===== src/rtl/contatore_updown_ncifre_baseb.sv =====
// N-digit up/down counter in base B, one W-bit field per digit (B=10, W=4 is packed BCD).
// Priority reset > load > enable > hold; numero, wrap and load_err are all registered.
module contatore_updown_ncifre_baseb #(
    parameter int N = 4,
    parameter int B = 10,
    parameter int W = 4
) (
    input  logic           clock,
    input  logic           reset,
    input  logic           enable,
    input  logic           up_down,
    input  logic           load,
    input  logic [N*W-1:0] load_value,
    output logic [N*W-1:0] numero,
    output logic           wrap,
    output logic           load_err
);

    generate
        if (N < 1 || B < 2 || B > 2**W) begin : g_bad_param
            $error("contatore_updown_ncifre_baseb: illegal N/B/W combination");
        end
    endgenerate

    localparam logic [W-1:0] DMAX = W'(B - 1);
    localparam logic [W:0]   BASE = (W + 1)'(B);

    logic [N*W-1:0] count_next;
    logic [N*W-1:0] load_clean;
    logic           count_wrap;
    logic           load_bad;
    logic           carry;

    // Ripple the carry/borrow from digit 0; whatever is still pending past the top digit is the wrap.
    always_comb begin
        count_next = numero;
        carry      = 1'b1;
        for (int i = 0; i < N; i++) begin
            if (carry) begin
                if (up_down) begin
                    if (numero[i*W +: W] == DMAX) begin
                        count_next[i*W +: W] = '0;
                    end else begin
                        count_next[i*W +: W] = numero[i*W +: W] + W'(1);
                        carry = 1'b0;
                    end
                end else begin
                    if (numero[i*W +: W] == '0) begin
                        count_next[i*W +: W] = DMAX;
                    end else begin
                        count_next[i*W +: W] = numero[i*W +: W] - W'(1);
                        carry = 1'b0;
                    end
                end
            end
        end
        count_wrap = carry;
    end

    // Out-of-range load digits are forced to zero so every digit always stays below B.
    always_comb begin
        load_clean = '0;
        load_bad   = 1'b0;
        for (int i = 0; i < N; i++) begin
            if ({1'b0, load_value[i*W +: W]} < BASE) begin
                load_clean[i*W +: W] = load_value[i*W +: W];
            end else begin
                load_bad = 1'b1;
            end
        end
    end

    always_ff @(posedge clock) begin
        if (reset) begin
            numero   <= '0;
            wrap     <= 1'b0;
            load_err <= 1'b0;
        end else if (load) begin
            numero   <= load_clean;
            wrap     <= 1'b0;
            load_err <= load_bad;
        end else if (enable) begin
            numero   <= count_next;
            wrap     <= count_wrap;
            load_err <= 1'b0;
        end else begin
            wrap     <= 1'b0;
            load_err <= 1'b0;
        end
    end

endmodule


===== config.mk =====
export PLATFORM = asap7
export DESIGN_NAME = contatore_updown_ncifre_baseb
export DESIGN_NICKNAME = d
export VERILOG_FILES = /design/src/rtl/contatore_updown_ncifre_baseb.sv
export SDC_FILE = /design/constraint.sdc
export NUM_CORES = 1
export LEC_CHECK = 0
export BUFFER_PORTS_ARGS = -buffer_cell BUFx3_ASAP7_75t_R
export CORE_MARGIN = 1.5
export CORE_UTILIZATION = 62
export CORNER = BC
export CTS_BUF_LIST = BUFx8_ASAP7_75t_R BUFx16f_ASAP7_75t_R
export DETAILED_ROUTE_END_ITERATION = 16
export PLACE_DENSITY = 0.88
export SETUP_SLACK_MARGIN = 10.0
export SLEW_MARGIN = 0
export SYNTH_ARGS = -nofsm -noshare
export SYNTH_HDL_FRONTEND = slang
export SYNTH_SLANG_ARGS = --single-unit

===== constraint.sdc =====
# times in ps, capacitances in fF
create_clock -name clock -period 440 [get_ports clock]
set_input_delay 44 -clock clock [delete_from_list [all_inputs] [get_ports clock]]
set_output_delay 44 -clock clock [all_outputs]
set_load 1 [all_outputs]

===== asap7_excerpts/config.mk =====
# From asap7/config.mk (excerpt)
# The design's config.mk overrides what is set with ?=.
export DONT_USE_CELLS          = *x1p*_ASAP7* *xp*_ASAP7*
export DONT_USE_CELLS          += SDF* ICG*
export PLACE_DENSITY ?= 0.60
export MIN_ROUTING_LAYER       ?= M2
export MIN_CLK_ROUTING_LAYER   ?= M4
export MAX_ROUTING_LAYER       ?= M7

===== asap7_excerpts/tech.lef =====
# From asap7/lef/asap7_tech_1x_201209.lef (excerpt)
LAYER M2
  TYPE ROUTING ;
  DIRECTION HORIZONTAL ;
  WIDTH 0.018 ;
  PITCH 0.045 0.036 ;
END M2
LAYER M3
  TYPE ROUTING ;
  DIRECTION VERTICAL ;
  PITCH 0.036 ;
  WIDTH 0.018 ;
END M3
LAYER M4
  TYPE ROUTING ;
  DIRECTION HORIZONTAL ;
  PITCH 0.048 ;
  WIDTH 0.024 ;
END M4
LAYER M5
  TYPE ROUTING ;
  DIRECTION VERTICAL ;
  PITCH 0.048 ;
  WIDTH 0.024 ;
END M5
LAYER M6
  TYPE ROUTING ;
  DIRECTION HORIZONTAL ;
  PITCH 0.064 ;
  WIDTH 0.032 ;
END M6
LAYER M7
  TYPE ROUTING ;
  DIRECTION VERTICAL ;
  PITCH 0.064 ;
  WIDTH 0.032 ;
  TYPE ROUTING ;
  DIRECTION VERTICAL ;
END M7
# From asap7/lef/asap7sc7p5t_28_R_1x_220121a.lef (excerpt)
SITE asap7sc7p5t
  CLASS CORE ;
  SIZE 0.054 BY 0.270 ;
END asap7sc7p5t

===== asap7_excerpts/setRC.tcl =====
# From asap7/setRC.tcl (excerpt)
# kohm/um and fF/um, for estimates until the routed wires are extracted.
set_layer_rc -layer M2 -resistance 4.62311E-02 -capacitance 1.84542E-01
set_layer_rc -layer M3 -resistance 3.63251E-02 -capacitance 1.53955E-01
set_layer_rc -layer M4 -resistance 2.03083E-02 -capacitance 1.89434E-01
set_layer_rc -layer M5 -resistance 1.93005E-02 -capacitance 1.71593E-01
set_layer_rc -layer M6 -resistance 1.18619E-02 -capacitance 1.76146E-01
set_layer_rc -layer M7 -resistance 1.25311E-02 -capacitance 1.47030E-01
set_wire_rc -signal -resistance 3.23151E-02 -capacitance 1.73323E-01
set_wire_rc -clock -resistance 5.13971E-02 -capacitance 1.44549E-01

===== asap7_excerpts/cells.lib =====
/* An excerpt, not the whole library; the values are those that the flow read. It holds, for a
   selection of cell families, the type with the most instances after synthesis (run 1). Some cells
   of the worst setup path after layout (run 1) are included. Some of that path's arcs have their
   delay table, with only the index points near the path's slews and loads. Of an arc's conditions,
   only those that set its delay on the path are kept. Units and nominal conditions, the same in
   each file, are given once. Everything else is left out. */
/* asap7/lib/NLDM/asap7sc7p5t_AO_RVT_FF_nldm_211120.lib.gz */
library (asap7sc7p5t_AO_RVT_FF_nldm_211120) {
  delay_model : table_lookup;
  capacitive_load_unit (1,ff);
  leakage_power_unit : "1pW";
  time_unit : "1ps";
  voltage_unit : "1V";
  input_threshold_pct_fall : 50;
  input_threshold_pct_rise : 50;
  nom_temperature : 0;
  nom_voltage : 0.77;
  output_threshold_pct_fall : 50;
  output_threshold_pct_rise : 50;
  slew_lower_threshold_pct_fall : 10;
  slew_lower_threshold_pct_rise : 10;
  slew_upper_threshold_pct_fall : 90;
  slew_upper_threshold_pct_rise : 90;
  operating_conditions (PVT_0P77V_0C) {
    process : 1;
    temperature : 0;
    voltage : 0.77;
  }
  lu_table_template (delay_template_7x7_x1) {
    variable_1 : input_net_transition;
    variable_2 : total_output_net_capacitance;
  }
  cell (AO211x2_ASAP7_75t_R) {
    area : 0.23328;
    pin (Y) {
      direction : output;
      function : "(A1 * A2) + (B) + (C)";
      timing () {
        related_pin : "B";
        timing_sense : positive_unate;
        timing_type : combinational;
        when : "(A1 * !A2 * !C)";
        cell_rise (delay_template_7x7_x1) {
          index_1 ("10, 20");
          index_2 ("1.44, 2.88");
          values ( \
            "18.7675, 21.3153", \
            "21.8675, 24.4026" \
          );
        }
      }
    }
    pin (A1) {
      direction : input;
      capacitance : 0.99904;
    }
    pin (A2) {
      direction : input;
      capacitance : 0.946684;
    }
    pin (B) {
      direction : input;
      capacitance : 0.903784;
    }
    pin (C) {
      direction : input;
      capacitance : 0.944065;
    }
  }
  cell (AO21x1_ASAP7_75t_R) {
    area : 0.08748;
    leakage_power () {
      value : 82.0151;
    }
    pin (Y) {
      direction : output;
      function : "(A1 * A2) + (B)";
    }
    pin (A1) {
      direction : input;
      capacitance : 0.620008;
    }
    pin (A2) {
      direction : input;
      capacitance : 0.634173;
    }
    pin (B) {
      direction : input;
      capacitance : 0.634463;
    }
  }
}
/* asap7/lib/NLDM/asap7sc7p5t_INVBUF_RVT_FF_nldm_220122.lib.gz */
library (asap7sc7p5t_INVBUF_RVT_FF_nldm_211120) {
  cell (INVx1_ASAP7_75t_R) {
    area : 0.04374;
    leakage_power () {
      value : 32.6162;
    }
    pin (Y) {
      direction : output;
      function : "!A";
    }
    pin (A) {
      direction : input;
      capacitance : 0.683716;
    }
  }
}
/* asap7/lib/NLDM/asap7sc7p5t_OA_RVT_FF_nldm_211120.lib.gz */
library (asap7sc7p5t_OA_RVT_FF_nldm_211120) {
  lu_table_template (delay_template_7x7_x1) {
    variable_1 : input_net_transition;
    variable_2 : total_output_net_capacitance;
  }
  cell (OA21x2_ASAP7_75t_R) {
    area : 0.10206;
    pin (Y) {
      direction : output;
      function : "(A1 * B) + (A2 * B)";
      timing () {
        related_pin : "B";
        timing_sense : positive_unate;
        timing_type : combinational;
        when : "(A1 * !A2)";
        cell_rise (delay_template_7x7_x1) {
          index_1 ("10, 20, 40");
          index_2 ("2.88, 5.76");
          values ( \
            "19.688, 24.067", \
            "21.4773, 25.8598", \
            "24.3251, 28.7729" \
          );
        }
      }
    }
    pin (A1) {
      direction : input;
      capacitance : 0.618357;
    }
    pin (A2) {
      direction : input;
      capacitance : 0.64849;
    }
    pin (B) {
      direction : input;
      capacitance : 0.636321;
    }
  }
}
/* asap7/lib/NLDM/asap7sc7p5t_SIMPLE_RVT_FF_nldm_211120.lib.gz */
library (asap7sc7p5t_SIMPLE_RVT_FF_nldm_250407) {
  lu_table_template (delay_template_7x7) {
    variable_1 : input_net_transition;
    variable_2 : total_output_net_capacitance;
  }
  cell (AND4x1_ASAP7_75t_R) {
    area : 0.10206;
    pin (Y) {
      direction : output;
      function : "(A * B * C * D)";
      timing () {
        related_pin : "D";
        timing_sense : positive_unate;
        timing_type : combinational;
        cell_rise (delay_template_7x7) {
          index_1 ("5, 10, 20, 40");
          index_2 ("0.72, 1.44, 2.88");
          values ( \
            "21.5407, 24.4278, 29.2699", \
            "22.1376, 25.022, 29.858", \
            "23.1777, 26.0617, 30.894", \
            "24.6138, 27.5692, 32.4811" \
          );
        }
      }
    }
    pin (A) {
      direction : input;
      capacitance : 0.65759;
    }
    pin (B) {
      direction : input;
      capacitance : 0.613859;
    }
    pin (C) {
      direction : input;
      capacitance : 0.612111;
    }
    pin (D) {
      direction : input;
      capacitance : 0.630056;
    }
  }
  cell (AND5x1_ASAP7_75t_R) {
    area : 0.11664;
    pin (Y) {
      direction : output;
      function : "(A * B * C * D * E)";
      timing () {
        related_pin : "E";
        timing_sense : positive_unate;
        timing_type : combinational;
        cell_rise (delay_template_7x7) {
          index_1 ("10, 20, 40");
          index_2 ("5.76, 11.52");
          values ( \
            "43.8972, 59.8088", \
            "44.9093, 60.8201", \
            "46.409, 62.3741" \
          );
        }
      }
    }
    pin (A) {
      direction : input;
      capacitance : 0.565781;
    }
    pin (B) {
      direction : input;
      capacitance : 0.521039;
    }
    pin (C) {
      direction : input;
      capacitance : 0.519626;
    }
    pin (D) {
      direction : input;
      capacitance : 0.519304;
    }
    pin (E) {
      direction : input;
      capacitance : 0.560405;
    }
  }
}
/* asap7/lib/NLDM/asap7sc7p5t_SEQ_RVT_FF_nldm_220123.lib */
library (asap7sc7p5t_SEQ_RVT_FF_nldm_220123) {
  lu_table_template (delay_template_7x7) {
    variable_1 : input_net_transition;
    variable_2 : total_output_net_capacitance;
  }
  cell (DFFHQNx1_ASAP7_75t_R) {
    area : 0.2916;
    leakage_power () {
      value : 150.698;
    }
    pin (QN) {
      direction : output;
      function : "IQN";
      timing () {
        related_pin : "CLK";
        timing_sense : non_unate;
        timing_type : rising_edge;
        cell_rise (delay_template_7x7) {
          index_1 ("10, 20, 40");
          index_2 ("5.76, 11.52, 23.04");
          values ( \
            "53.2093, 69.1807, 99.5755", \
            "55.7888, 71.7458, 102.15", \
            "59.4977, 75.4545, 105.863" \
          );
        }
      }
    }
    pin (CLK) {
      direction : input;
      capacitance : 0.52201;
    }
    pin (D) {
      direction : input;
      capacitance : 0.62135;
    }
    ff (IQN,IQNN) {
      clocked_on : "CLK";
      next_state : "!D";
    }
  }
}

Use of the excerpt's cells after synthesis (run 1)
Instances and area: INVx1 (number 22, area of all instances 0.962 sq um); DFFHQNx1 (number 18, area of all instances 5.249 sq um); AO21x1 (number 18, area of all instances 1.575 sq um); AND4x1 (number 10, area of all instances 1.021 sq um); OA21x2 (number 9, area of all instances 0.919 sq um); AND5x1 (number 2, area of all instances 0.233 sq um); AO211x2 (number 1, area of all instances 0.233 sq um); other types (32) (number 172, area of all instances 18.181 sq um); total (number 252, area of all instances 28.373 sq um).

Slew, load and delay along the final worst setup path (run 1)
With extracted wires. A load is pins plus wire; the timer also models wire resistance, so a delay can differ from the table's value at that load.

Kind: flip-flop to flip-flop. Launch clock arrival: 33.3 ps.

Arcs: DFFHQNx1 (pins CLK -> QN, edge in and out rise -> rise, wire delay to the input 0.0 ps, input transition 11.5 ps, fanout 11, output load 11.21 fF, cell delay 67.8 ps); AND2x2 (pins B -> Y, edge in and out rise -> rise, wire delay to the input 2.1 ps, input transition 76.4 ps, fanout 3, output load 2.17 fF, cell delay 27.6 ps); AND4x1 (pins D -> Y, edge in and out rise -> rise, wire delay to the input 0.3 ps, input transition 12.3 ps, fanout 2, output load 1.61 fF, cell delay 25.8 ps); OA21x2 (pins B -> Y, edge in and out rise -> rise, wire delay to the input 0.2 ps, input transition 16.6 ps, fanout 5, output load 4.37 fF, cell delay 23.0 ps); AND5x1 (pins E -> Y, edge in and out rise -> rise, wire delay to the input 0.3 ps, input transition 17.9 ps, fanout 1, output load 0.98 fF, cell delay 31.5 ps); AO211x2 (pins B -> Y, edge in and out rise -> rise, wire delay to the input 0.1 ps, input transition 15.0 ps, fanout 1, output load 0.71 fF, cell delay 19.0 ps).

Arrival time: 230.8 ps. Required time: 467.1 ps. Setup slack: 236.4 ps.

==> impl_summary.md, run 1 <==
Logic synthesis
The number of distinct library cell variants in the gate-level netlist after synthesis is 39. The post-synthesis net count is 273. Summing the sequential cell areas from Yosys gives 18.5% of the chip area. The flop and latch count out of synthesis is 18. After synthesis the cells add up to 28.4 um^2.

The number of warnings reported in the yosys synthesis log is 1. After technology mapping, the gate count stands at 252. The average cell area after synthesis is 0.113 um^2. After synthesis, the share of flip-flops with an asynchronous set or reset is 0%. The most instantiated flip-flop cell in the synthesis netlist is DFFHQNx1.

Critical path
The number of cell instances on the worst register-to-register path is 5. The maximum fanout along the worst path is 11. The slowest cell on the critical path is DFFHQNx1. The worst setup path is launched from a flip-flop. The type of destination of the critical path is a flip-flop. The type of the worst setup path is flip-flop to flip-flop. The arrival time at the worst endpoint is 231 ps. The dominant delay contributor by cell family on the critical path is simple AND/OR/NAND/NOR gates. STA puts the critical path data required time at 467 ps. The path length in cells of the critical path is 5.

The delay of the slowest cell on the worst path is 68 ps. Walking the worst path, the cells encountered are AND2x2 > AND4x1 > OA21x2 > AND5x1 > AO211x2. The count of buffer and inverter cells on the critical path is 0.

Drt
The via count normalized by instance count is 7.41. Wire segments on M4 add up to 57 um in the final route. The wire length on M3 is 293 um. The iteration count of the initial detailed-routing pass is 3. The detail route stage leaves a number of antenna-violating nets equal to 0. The highest layer touched by signal routing is M5. The number of remaining DRC errors is 0. The total via count in the routed design is 2372. After detailed routing, the wire length on M2 is 241 um. The per-cell routed wire length is 1.90 um. The initial detailed-routing violation count is 50. The final layout contains routed wiring with a total length of 609 um.

Finish
The net count reported at finish is 294. The number of antenna diodes in the final layout is 0. The finished cells cover 31.8 um^2.

After filler insertion, the fill cell instance count of the layout stands at 242. The library cell used most frequently in the layout, excluding fill and tap cells, is BUFx3. The top cell types in the final layout, fill and taps aside, are BUFx3 (38), INVx1 (22), AO21x1 (18), DFFHQNx1 (18), AND2x2 (16). The post-route netlist has 39.7% of its cells at a drive strength greater than 1. The number of non-filler instances in the completed layout is 320.

The layout overhead on the synthesized area is 12.1%.

Pwr
The internal power of the cells totals 149 uW. For this design the ratio of total power to cell area is 6840 mW/mm^2. The analysis attributes to net switching a power of 68.7 uW. Per report_power, the clock group accounts for 29.1% of the total. The leakage power figure is 0.0205 uW. The fraction of power consumed by combinational cells is 35.2%. The maximum ir drop on the vdd rail is 1.98 mV. Sequential cells account for 35.7% of the total power. The switching power share of the total is 31.6%.

Global routing
Global routing finished with a remaining overflow of 0. Entering global routing, the biggest net connects 30 pins. The number of global-route vias before repair is 2147. For this run, the total global-route usage over all layers was measured as 7.72%.

The wire length of the first global-routing pass is 1010 um.

Die
After floorplanning, the core was sized to cover 43.7 um^2. The floorplan has 24 rows. The number of ports placed on the die boundary is 39. The initial utilization of the core area, before any placement, comes to 64.9%. The die footprint is 95.3 um^2. From bottom edge to top edge, the die measures 9.76 um. The die extent in x is 9.76 um.

Clock tree
The number of clock sinks seen by CTS is 18. Clock-pin slew was measured on the worst setup and hold paths at 12 ps. The number of buffers inserted by post-CTS setup repair is 0. TritonCTS built the clock tree. The clock buffer count from CTS is 3. CTS built an H-tree with a depth of 1. The number of hold buffers added after CTS was 0. The post-cts resize count is 0. The CTS root buffer is BUFx8. The longest clock path from root to sink contains 2 buffers. The clock latency at the later pin of the worst-skew pair is 34 ps.

Timing
The minimum period implied by the final worst setup slack is 204 ps. The number of failing hold endpoints at the final stage is 0. Setup repair after global routing left no endpoint under its margin. The fmax is 4910 MHz. The final count of pins violating max slew is 0. The slack of the critical path is 236 ps. Final hold analysis gives a worst-case slack of 25.1 ps.

The sum of negative setup slack is 0 ps. The tightest slew margin relative to the limit is 65.6%. Setup violations remaining at the end of the flow were counted as 0. The actual slew at the worst max-slew pin is 110 ps. The final critical path takes up 46.3% of the cycle.

Between clock sinks in the finished design, the worst skew comes to 1.73 ps.

Place
The wire-length estimate of the detail-placed layout is 455 um. At the placement stage, the worst setup path has a slack of 208 ps. The cell area after placement is 31.1 um^2. The placer congestion estimate is 0.505.

Counting tap cells, the placed design contains a total of 316 instances. The count of buffers from port buffering is 38.

Worst hold path
In this run the worst hold path is classified as input pin to flip-flop. Counting instances, the worst hold path has a depth of 2.

Run
The number of maximum-capacitance constraint violations is 0.

Run status
The run finished with clean final reports.
-- cells in the mapped netlist, drive strengths merged, types with 5 or more instances --
master	instances	share of area [%]
INV	31	5.7
AO21	18	5.5
XNOR2	5	2.8
OR4	10	3.6
AND4	12	4.4
DFFHQN	18	18
AOI211	5	3.1
AND2	16	4.9
OR2	5	1.6
OR3	17	5.3
NAND2	15	4.6
AND3	14	4.3
OAI21	8	3.3
NOR2	9	2.8
OA21	9	3.2
BUF	22	7.0
OA211	13	5.3
-- area by class of cell --
cell class	count	area, um^2	area share, %
tap	48	1.40	4.40
sequential	18	5.25	16.5
timing repair buffer	38	3.32	10.5
inverter	31	1.60	5.04
multi-input combinational	181	19.5	61.4
clock buffer	4	0.700	2.20
-- per-stage QoR --
stage	total power, uW	utilization (%)
2_1_floorplan	143	-
3_3_place_gp	155	71.1
3_5_place_dp	155	71.1
4_1_cts	217	72.7
5_1_grt	222	72.7
6_report	217	72.7
-- final timing paths --
check,start,slack [ps],end
setup / recovery,numero[6],236,numero[12]
hold / removal,reset,25,numero[3]
setup reg to reg,numero[6],236,numero[12]
hold reg to reg,numero[7],64,numero[7]
-- logic make-up after synthesis --
kind of cell,count (synthesis),share of synthesized area (%)
AND/OR/NAND/NOR,104,34.7
flip-flops,18,18.5
buffers and inverters,53,12.7
AO/OA/AOI/OAI,71,30.7
XOR/XNOR,6,3.39
-- metal layers --
metal  GRT usage, %  up-vias
M7                0        -
M6                0        0
M5             2.00        0
M4             1.55       16
M3             15.1      166
M2             18.5     1241
M1                -      949
-- registers in the layout (all words and copies together), names as in the netlist --
signal and count:
wrap 1, numero 16, load_err 1
-- power groups by stage --
stage / combinational (uW) / clock [uW] / sequential [uW]
final: 76.5 / 63.3 / 77.7
after global placement: 75.5 / 0 / 79.3
after global routing: 79.6 / 64.4 / 78.1
after detailed placement: 76.1 / 0 / 79.1
after floorplan: 72.0 / 0 / 71.1
after CTS: 76.3 / 62.8 / 77.5
No activity file was read; power rests on OpenSTA's default activity.
==> run 2: changes to the inputs <==
--- a/config.mk
+++ b/config.mk
@@ -5,13 +5,14 @@
 export SDC_FILE = /design/constraint.sdc
 export NUM_CORES = 1
 export LEC_CHECK = 0
+export ABC_AREA = 1
 export BUFFER_PORTS_ARGS = -buffer_cell BUFx3_ASAP7_75t_R
 export CORE_MARGIN = 1.5
-export CORE_UTILIZATION = 62
+export CORE_UTILIZATION = 51
 export CORNER = BC
 export CTS_BUF_LIST = BUFx8_ASAP7_75t_R BUFx16f_ASAP7_75t_R
 export DETAILED_ROUTE_END_ITERATION = 16
-export PLACE_DENSITY = 0.88
+export PLACE_DENSITY = 0.78
 export SETUP_SLACK_MARGIN = 10.0
 export SLEW_MARGIN = 0
 export SYNTH_ARGS = -nofsm -noshare
==> constraint.sdc (replaced) <==
# times in ps, capacitances in fF
create_clock -name clock -period 170 [get_ports clock]
set_input_delay 17 -clock clock [delete_from_list [all_inputs] [get_ports clock]]
set_output_delay 17 -clock clock [all_outputs]
set_load 1 [all_outputs]
==> run 2 against run 1 <==
Fmax grew 23%. Cell count grew 13%. Synthesized area shrank 6.6%.
==> impl_summary.md, run 2 <==
Global routing
The global route total overflow is 0 (unchanged). The wire length of the first global-routing pass is 905 um (was 1010 um). The number of global-route vias before repair was 2128 (was 2147). The maximum number of pins on one net before global-route repair is 13 (was 30). The overall track demand over capacity in global routing was 6.70% (was 7.72%). The M2 usage in global routing is 14.5% (was 18.5%).

The M4 demand-to-capacity share in global routing is 1.99% (was 1.55%). The most heavily used metal layer in global routing was M2 (unchanged). The M3 usage in global routing was 13.7% (was 15.1%).

Pwr
The leakage power figure is 0.0222 uW (was 0.0205 uW). The maximum ir drop on the vdd rail is 4.74 mV (was 1.98 mV). The power per standard cell area is 18200 mW/mm^2 (was 6840 mW/mm^2). The total power consumption of the routed design is 637 uW (was 217 uW).

Logic synthesis
The flop and latch count out of synthesis came to 18 (unchanged). The number of warnings reported in the yosys synthesis log came to 1 (unchanged). The top cell type by total area after synthesis is DFFHQNx1 (unchanged).

The fraction of the mapped netlist area in compound gates is 33.7% (was 30.7%). The dominant combinational cell family by area after synthesis is compound AO/OA/AOI/OAI gates (was simple AND/OR/NAND/NOR gates). The post-synthesis xor/xnor area fraction is 4.24% (was 3.39%).

The share of synthesized cell area in full adder, half adder and majority cells came to 0% (unchanged). Leading cell types by count after synthesis: INVx1 (32), NOR2x1 (32), OAI21x1 (24) (was INVx1 (22), AO21x1 (18), DFFHQNx1 (18)). The post-synthesis share of cell area spent on and, or, nand and nor gates is 31.8% (was 34.7%). The fraction of synthesized cell area taken by the top area cell type is 19.8% (was 18.5%). The fraction of the yosys area taken by sequential cells is 19.8% (was 18.5%). The average cell area after synthesis is 0.110 um^2 (was 0.113 um^2). The number of cells produced by synthesis is 240 (was 252). The mapped cell area is 26.5 um^2 (was 28.4 um^2). The most instantiated flip-flop cell in the synthesis netlist is DFFHQNx1 (unchanged). Top cells by area, synth: DFFHQNx1 (20%), NOR2x1 (11%), OAI21x1 (11%), AOI21x1 (9.7%), AO21x1 (6.9%) (was DFFHQNx1 (18%), AO21x1 (5.5%), OA211x2 (5.3%), AND2x2 (4.9%), NAND2x1 (4.6%)).

The post-synthesis net count is 261 (was 273). The share of async-settable or async-resettable flops after synthesis is 0% (unchanged). The number of distinct library cell variants in the gate-level netlist after synthesis is 30 (was 39).

Drt
The via count normalized by instance count is 6.18 (was 7.41). The iteration count of the initial detailed-routing pass is 3 (unchanged). The count of nets left with antenna violations after detail routing was 0 (unchanged). The number of remaining DRC errors is 0 (unchanged). The per-cell routed wire length is 1.52 um (was 1.90 um). The total length of routed wires is 553 um (was 609 um). The total via count in the routed design is 2245 (was 2372). The initial detailed-routing violation count came to 15 (was 50).

Die
The die footprint is 104 um^2 (was 95.3 um^2). The y dimension of the die is 10.2 um (was 9.76 um). The die extent in x was 10.2 um (was 9.76 um).

The number of ports placed on the die boundary is 39 (unchanged). The row count is 26 (was 24). The core outline area came to 50.4 um^2 (was 43.7 um^2). The effective utilization at floorplan was 52.5% (was 64.9%).

Timing
The actual slew at the worst max-slew pin is 49.0 ps (was 110 ps). The portion of the clock cycle consumed by the worst path in the final layout is 97.7% (was 46.3%). The number of failing hold endpoints at the final stage is 0 (unchanged). The fmax was 6020 MHz (was 4910 MHz). The minimum period implied by the final worst setup slack is 166 ps (was 204 ps). The worst clock skew is 1.09 ps (was 1.73 ps).

The final count of negative-setup-slack endpoints was 0 (unchanged). The final count of pins violating max slew is 0 (unchanged). Unrepaired setup endpoints after global routing: yes (was no). The tightest slew margin relative to the limit is 84.7% (was 65.6%).

Finish
The commonest non-fill, non-tap cell in the layout is BUFx3 (unchanged). The flip-flop count of the largest register after layout is 16 (unchanged). The register cell area after layout is 5.31 um^2 (was 5.25 um^2).

The antenna cell count is 0 (unchanged). The share of post-route cells with drive strength above 1 is 40.5% (was 39.7%). The layout overhead on the synthesized area is 31.9% (was 12.1%). The net count reported at finish is 333 (was 294). The number of non-filler instances in the completed layout is 363 (was 320).

Most frequent cells in the layout: BUFx3 (72), INVx1 (32), NOR2x1 (32) (was BUFx3 (38), INVx1 (22), AO21x1 (18), DFFHQNx1 (18), AND2x2 (16)). The area occupied by multi-input gates is 18.6 um^2 (was 19.5 um^2). The register bank with the most flops is numero (unchanged). The final cell area excluding filler cells is 34.9 um^2 (was 31.8 um^2). The number of inserted filler cells in the final layout is 286 (was 242). Largest regs: numero x16, load_err x1, wrap x1 (unchanged).

Worst hold path
The kind of path behind the tightest hold check is input pin to flip-flop (unchanged). The worst hold path startpoint is reset (unchanged).

Clock tree
The clock buffer count from CTS was 3 (unchanged). The CTS root buffer is BUFx8 (unchanged). The clock latency at the later pin of the worst-skew pair is 34 ps (about the same). The total number of H-tree levels is 1 (unchanged). The clock transition at the registers of the reported paths is 11 ps (was 12 ps). The maximum count of clock buffers along a single path is 2 (unchanged).

The TritonCTS clock tree is done (unchanged). The number of clock sinks seen by CTS is 18 (unchanged).

Critical path
The type of destination of the critical path is a flip-flop (unchanged). The cell that appears most often on the critical path is OAI21x1. The delay of the slowest cell on the worst path is 50 ps (was 68 ps). The launching point of the worst reg2reg path is numero[0] (was numero[6]). The slowest cell on the critical path is DFFHQNx2 (was DFFHQNx1). The type of the worst setup path is flip-flop to flip-flop (unchanged). The start point of the critical path is numero[0] (was numero[6]). The critical path required time was 196 ps (was 467 ps).

Worst-path cell chain: INVx3 > NAND2x2 > OAI21x1 > NAND3x2 > OAI21x1 > BUFx6f > OAI21x1 > AOI21x1 (was AND2x2 > AND4x1 > OA21x2 > AND5x1 > AO211x2). The startpoint class of the critical path is a flip-flop (unchanged). The arrival time at the worst endpoint is 192 ps (was 231 ps). The maximum fanout along the worst path is 8 (was 11).

Run status
Run status: completed (unchanged).

Place
The HPWL reported at the end of detailed placement was 455 um (about the same). The count of buffers from port buffering was 38 (unchanged). The cell area after placement is 33.3 um^2 (was 31.1 um^2).

The number of placed instances, taps included is 349 (was 316). The placer congestion estimate is 0.525 (was 0.505).

Run
The number of maximum-capacitance constraint violations came to 0 (unchanged).
==> run 2: cell count changes after synthesis, sizes merged, moves of 8 or more <==
| cell | previous run | this run |
|---|---|---|
| BUF | 22 | 10 |
| OR3 | 17 | 4 |
| NOR2 | 9 | 35 |
| OA211 | 13 | 1 |
| OR4 | 10 | 2 |
| AOI21 | 4 | 22 |
| AND4 | 12 | 3 |
| OAI21 | 8 | 24 |
| AND2 | 16 | 6 |
==> run 2: worst paths after layout <==
check	endpoint	slack, ps	cells past startpoint
min	numero[4]	5	3
min reg2reg	numero[4]	56	2
max reg2reg	numero[10]	4	8
max	numero[10]	4	8
==> run 2: per-layer routing <==
layer  part of all wire, %  wire [um]  up-vias
M2                      39        217     1190
M7                       0          0        -
M1                       -          -      926
M6                       0          0        0
M4                     7.4         41       21
M3                      49        272      108
M5                     3.8         21        0
==> run 2: power by group <==
part           leakage (uW)  internal, uW  switching (uW)  total [uW]
Combinational        0.0185           139             143         281
Clock              0.000609           106            56.9         163
Sequential          0.00307           176            16.5         192
==> run 2: final cells by class <==
class                           count  share of cell area (%)
Sequential cell                    18                    15.2
Tap cell                           52                    4.34
Timing Repair Buffer               77                    19.9
Inverter                           38                    5.38
Clock buffer                        4                    2.00
Multi-Input combinational cell    174                    53.2
==> run 2: through the flow <==
stage | hold slack [ps] | TNS (ps) | util [%] | setup WS (ps)
6_report | 4.80 | 0 | 69.3 | 3.87
5_1_grt | 5.83 | -6.49 | 69.3 | -2.94
4_1_cts | 4.23 | 0 | 68.9 | 4.64
3_5_place_dp | 32.9 | -9.67 | 66.0 | -3.03
3_3_place_gp | 32.8 | -0.201 | 66.0 | -0.127
2_1_floorplan | 30.3 | -41.3 | - | -8.29
==> run 2: cells by family after synthesis <==
| kind of cell | count (synthesis) |
|---|---|
| AOI/OAI and AO/OA | 82 |
| xor gates and xnor gates | 7 |
| buffers and inverters | 48 |
| DFF | 18 |
| and+or+nand+nor | 85 |
==> run 2: worst max-delay path, delay by kind of cell, from the launching register on <==
family                 cells  cell delay, ps
AOI/OAI and AO/OA          4              52
DFF                        1              50
buffers and inverters      2              28
and+or+nand+nor            2              24
==> run 2: what timing repair did <==
action,4_1_cts,5_1_grt
resized for setup,1,1
setup buffers,7,2
endpoints found under the hold margin,3,0
hold buffers,1,0
pin swaps,13,7
setup endpoints to repair,12,13
==> run 3: changes to the inputs <==
--- a/config.mk
+++ b/config.mk
@@ -5,14 +5,13 @@
 export SDC_FILE = /design/constraint.sdc
 export NUM_CORES = 1
 export LEC_CHECK = 0
-export ABC_AREA = 1
 export BUFFER_PORTS_ARGS = -buffer_cell BUFx3_ASAP7_75t_R
 export CORE_MARGIN = 1.5
-export CORE_UTILIZATION = 51
+export CORE_UTILIZATION = 52
 export CORNER = BC
 export CTS_BUF_LIST = BUFx8_ASAP7_75t_R BUFx16f_ASAP7_75t_R
 export DETAILED_ROUTE_END_ITERATION = 16
-export PLACE_DENSITY = 0.78
+export PLACE_DENSITY = 0.79
 export SETUP_SLACK_MARGIN = 10.0
 export SLEW_MARGIN = 0
 export SYNTH_ARGS = -nofsm -noshare
==> run 3 against run 2 <==
Fmax rose by 0.33%. Clock skew barely moved. Via count rose by 21%. Largest cell class unchanged. Total power fell by 3.4%.
==> impl_summary.md, run 3 (synthesis gave the netlist of run 1 again) <==
Run status
Run status: completed (unchanged).

Clock tree
The maximum count of clock buffers along a single path is 2 (unchanged). The number of clock sinks seen by CTS is 18 (unchanged). The clock buffer count from CTS was 3 (unchanged). The TritonCTS clock tree is done (unchanged).

The CTS root buffer is BUFx8 (unchanged). The clock transition at the registers of the reported paths is 12 ps (was 11 ps). The total number of H-tree levels was 1 (unchanged). The clock latency at the later pin of the worst-skew pair was 34 ps (about the same).

Place
The count of buffers from port buffering is 38 (unchanged). The number of placed instances, taps included was 367 (was 349). The worst-case setup slack after placement is -3.22 ps (was -3.03 ps). The HPWL reported at the end of detailed placement is 550 um (was 455 um). The placer congestion estimate is 0.560 (was 0.525).

Drt
The count of nets left with antenna violations after detail routing is 0 (unchanged). The iteration count of the initial detailed-routing pass is 3 (unchanged). The total length of routed wires is 703 um (was 553 um).

The number of remaining DRC errors came to 0 (unchanged). The initial detailed-routing violation count was 49 (was 15). The wire length on M3 was 354 um (was 272 um). The via count normalized by instance count came to 7.18 (was 6.18).

The detailed-routed wire length on M4 came to 70 um (was 41 um). The per-cell routed wire length is 1.86 um (was 1.52 um). The uppermost layer routed was M5 (unchanged). The total via count in the routed design is 2707 (was 2245). The sum of routed wire segments on M2 is 259 um (was 217 um).

Critical path
The type of destination of the critical path is a flip-flop (unchanged). The count of buffer and inverter cells on the critical path is 2 (unchanged). The maximum fanout along the worst path is 4 (was 8). The slowest cell on the critical path was DFFHQNx1 (was DFFHQNx2).

The number of cell instances on the worst register-to-register path is 6 (was 8). The path length in cells of the critical path is 6 (was 8). The flop-to-flop setup slack is 4 ps (about the same).

The critical path required time is 198 ps (was 196 ps). The type of the worst setup path is flip-flop to flip-flop (unchanged). Worst-path cell chain: INVx3 > AND3x1 > OA21x2 > BUFx3 > NAND2x1 > AO211x2 (was INVx3 > NAND2x2 > OAI21x1 > NAND3x2 > OAI21x1 > BUFx6f > OAI21x1 > AOI21x1).

The startpoint class of the critical path is a flip-flop (unchanged). The dominant delay contributor by cell family on the critical path is flip-flops (was compound AO/OA/AOI/OAI gates). The delay of the slowest cell on the worst path is 51 ps (was 50 ps). The arrival time at the worst endpoint is 193 ps (was 192 ps).

Timing
The worst clock skew is 1.13 ps (was 1.09 ps). The slack of the critical path was 4.42 ps (was 3.87 ps). The number of failing hold endpoints at the final stage is 0 (unchanged). Unrepaired setup endpoints after global routing: yes (unchanged). The portion of the clock cycle consumed by the worst path in the final layout is 97.4% (was 97.7%). The tightest slew margin relative to the limit was 72.3% (was 84.7%).

The final count of pins violating max slew is 0 (unchanged). The actual slew at the worst max-slew pin came to 88.6 ps (was 49.0 ps). The final count of negative-setup-slack endpoints is 0 (unchanged). The fmax is 6040 MHz (was 6020 MHz). The minimum period implied by the final worst setup slack is 166 ps (about the same).

Global routing
The number of global-route vias before repair is 2450 (was 2128). The wire length of the first global-routing pass is 1160 um (was 905 um). The maximum number of pins on one net before global-route repair is 29 (was 13). The overall track demand over capacity in global routing is 7.92% (was 6.70%). The global route total overflow is 0 (unchanged).

Pwr
The total internal power came to 423 uW (was 421 uW). The fraction of power consumed by combinational cells was 43.1% (was 44.2%). The sequential cell fraction of total power was 30.1% (was 30.2%). The leakage power figure is 0.0260 uW (was 0.0222 uW). The total power consumption of the routed design was 615 uW (was 637 uW). The power per standard cell area is 16700 mW/mm^2 (was 18200 mW/mm^2).

The switching power share of the total was 31.2% (was 33.9%). The reported net switching power is 192 uW (was 216 uW). The clock network fraction of total power is 26.8% (was 25.6%). The maximum ir drop on the vdd rail is 4.94 mV (was 4.74 mV).

Die
The row count is 26 (unchanged). The y dimension of the die came to 10.4 um (was 10.2 um). The core outline area is 51.6 um^2 (was 50.4 um^2). The die extent in x is 10.4 um (was 10.2 um). The number of ports placed on the die boundary came to 39 (unchanged). The die footprint is 108 um^2 (was 104 um^2). The effective utilization at floorplan is 55.0% (was 52.5%).

Finish
The layout overhead on the synthesized area came to 29.9% (was 31.9%). The antenna cell count is 0 (unchanged). The share of post-route cells with drive strength above 1 is 49.8% (was 40.5%).

Most frequent cells in the layout: BUFx3 (85), INVx1 (22), AO21x1 (18) (was BUFx3 (72), INVx1 (32), NOR2x1 (32)). The number of non-filler instances in the completed layout is 377 (was 363). The net count reported at finish is 347 (was 333).

The number of inserted filler cells in the final layout is 278 (was 286). The commonest non-fill, non-tap cell in the layout is BUFx3 (unchanged). Largest regs: numero x16, load_err x1, wrap x1 (unchanged). The final design utilization was 71.5% (was 69.3%). The flip-flop count of the largest register after layout is 16 (unchanged). The register bank with the most flops was numero (unchanged).

Worst hold path
The number of stages on the worst hold path is 3 (unchanged). The kind of path behind the tightest hold check is input pin to flip-flop (unchanged).

Run
The number of maximum-capacitance constraint violations was 0 (unchanged).
==> run 3: repair_timing <==
item	in CTS	in global routing
setup buffers	4	1
pin swaps	6	4
setup endpoints to repair	12	14
hold endpoints to repair	1	0
hold buffers	1	0
resized for setup	1	3
==> run 3: power groups by stage <==
| stage | sequential (uW) | clock (uW) | combinational, uW |
|---|---|---|---|
| after floorplan | 184 | 0 | 187 |
| after global placement | 190 | 0 | 252 |
| after detailed placement | 190 | 0 | 254 |
| after CTS | 185 | 163 | 260 |
| after global routing | 186 | 168 | 274 |
| final | 185 | 165 | 265 |
==> run 3: worst paths after layout <==
| check | from | endpoint |
|---|---|---|
| setup / recovery | numero[4] | numero[12] |
| hold / removal | load_value[2] | numero[3] |
| setup reg to reg | numero[4] | numero[12] |
| hold reg to reg | numero[9] | wrap |
==> run 3: stage by stage <==
step | area [um^2] | TNS [ps] | hold WS [ps]
finish | 36.8 | 0 | 2.43
detailed placement | 35.4 | -4.23 | 33.9
global route | 36.8 | 0 | 3.15
CTS | 36.6 | 0 | 2.40
global placement | 35.4 | -1.13 | 33.5
floorplan | 28.4 | -13.2 | 24.5
==> run 3: per-layer routing <==
layer | track usage, % | vias up
M1 | - | 1055
M3 | 16.7 | 184
M7 | 0 | -
M6 | 0 | 0
M2 | 17.6 | 1448
M5 | 1.83 | 0
M4 | 1.74 | 20
==> run 3: worst register-to-register path, stage delays in order, from the launching register on <==
cell      delay (ps)
DFFHQNx1          51
INVx3              9
AND3x1            21
OA21x2            25
BUFx3             16
NAND2x1           13
AO211x2           24
==> run 3: final cells by class <==
cell class | count | area (um^2) | area share, %
Multi-Input combinational cell | 181 | 19.5 | 53.0
Clock buffer | 4 | 0.700 | 1.90
Tap cell | 52 | 1.52 | 4.12
Inverter | 31 | 1.60 | 4.35
Timing Repair Buffer | 91 | 8.24 | 22.4
Sequential cell | 18 | 5.26 | 14.3
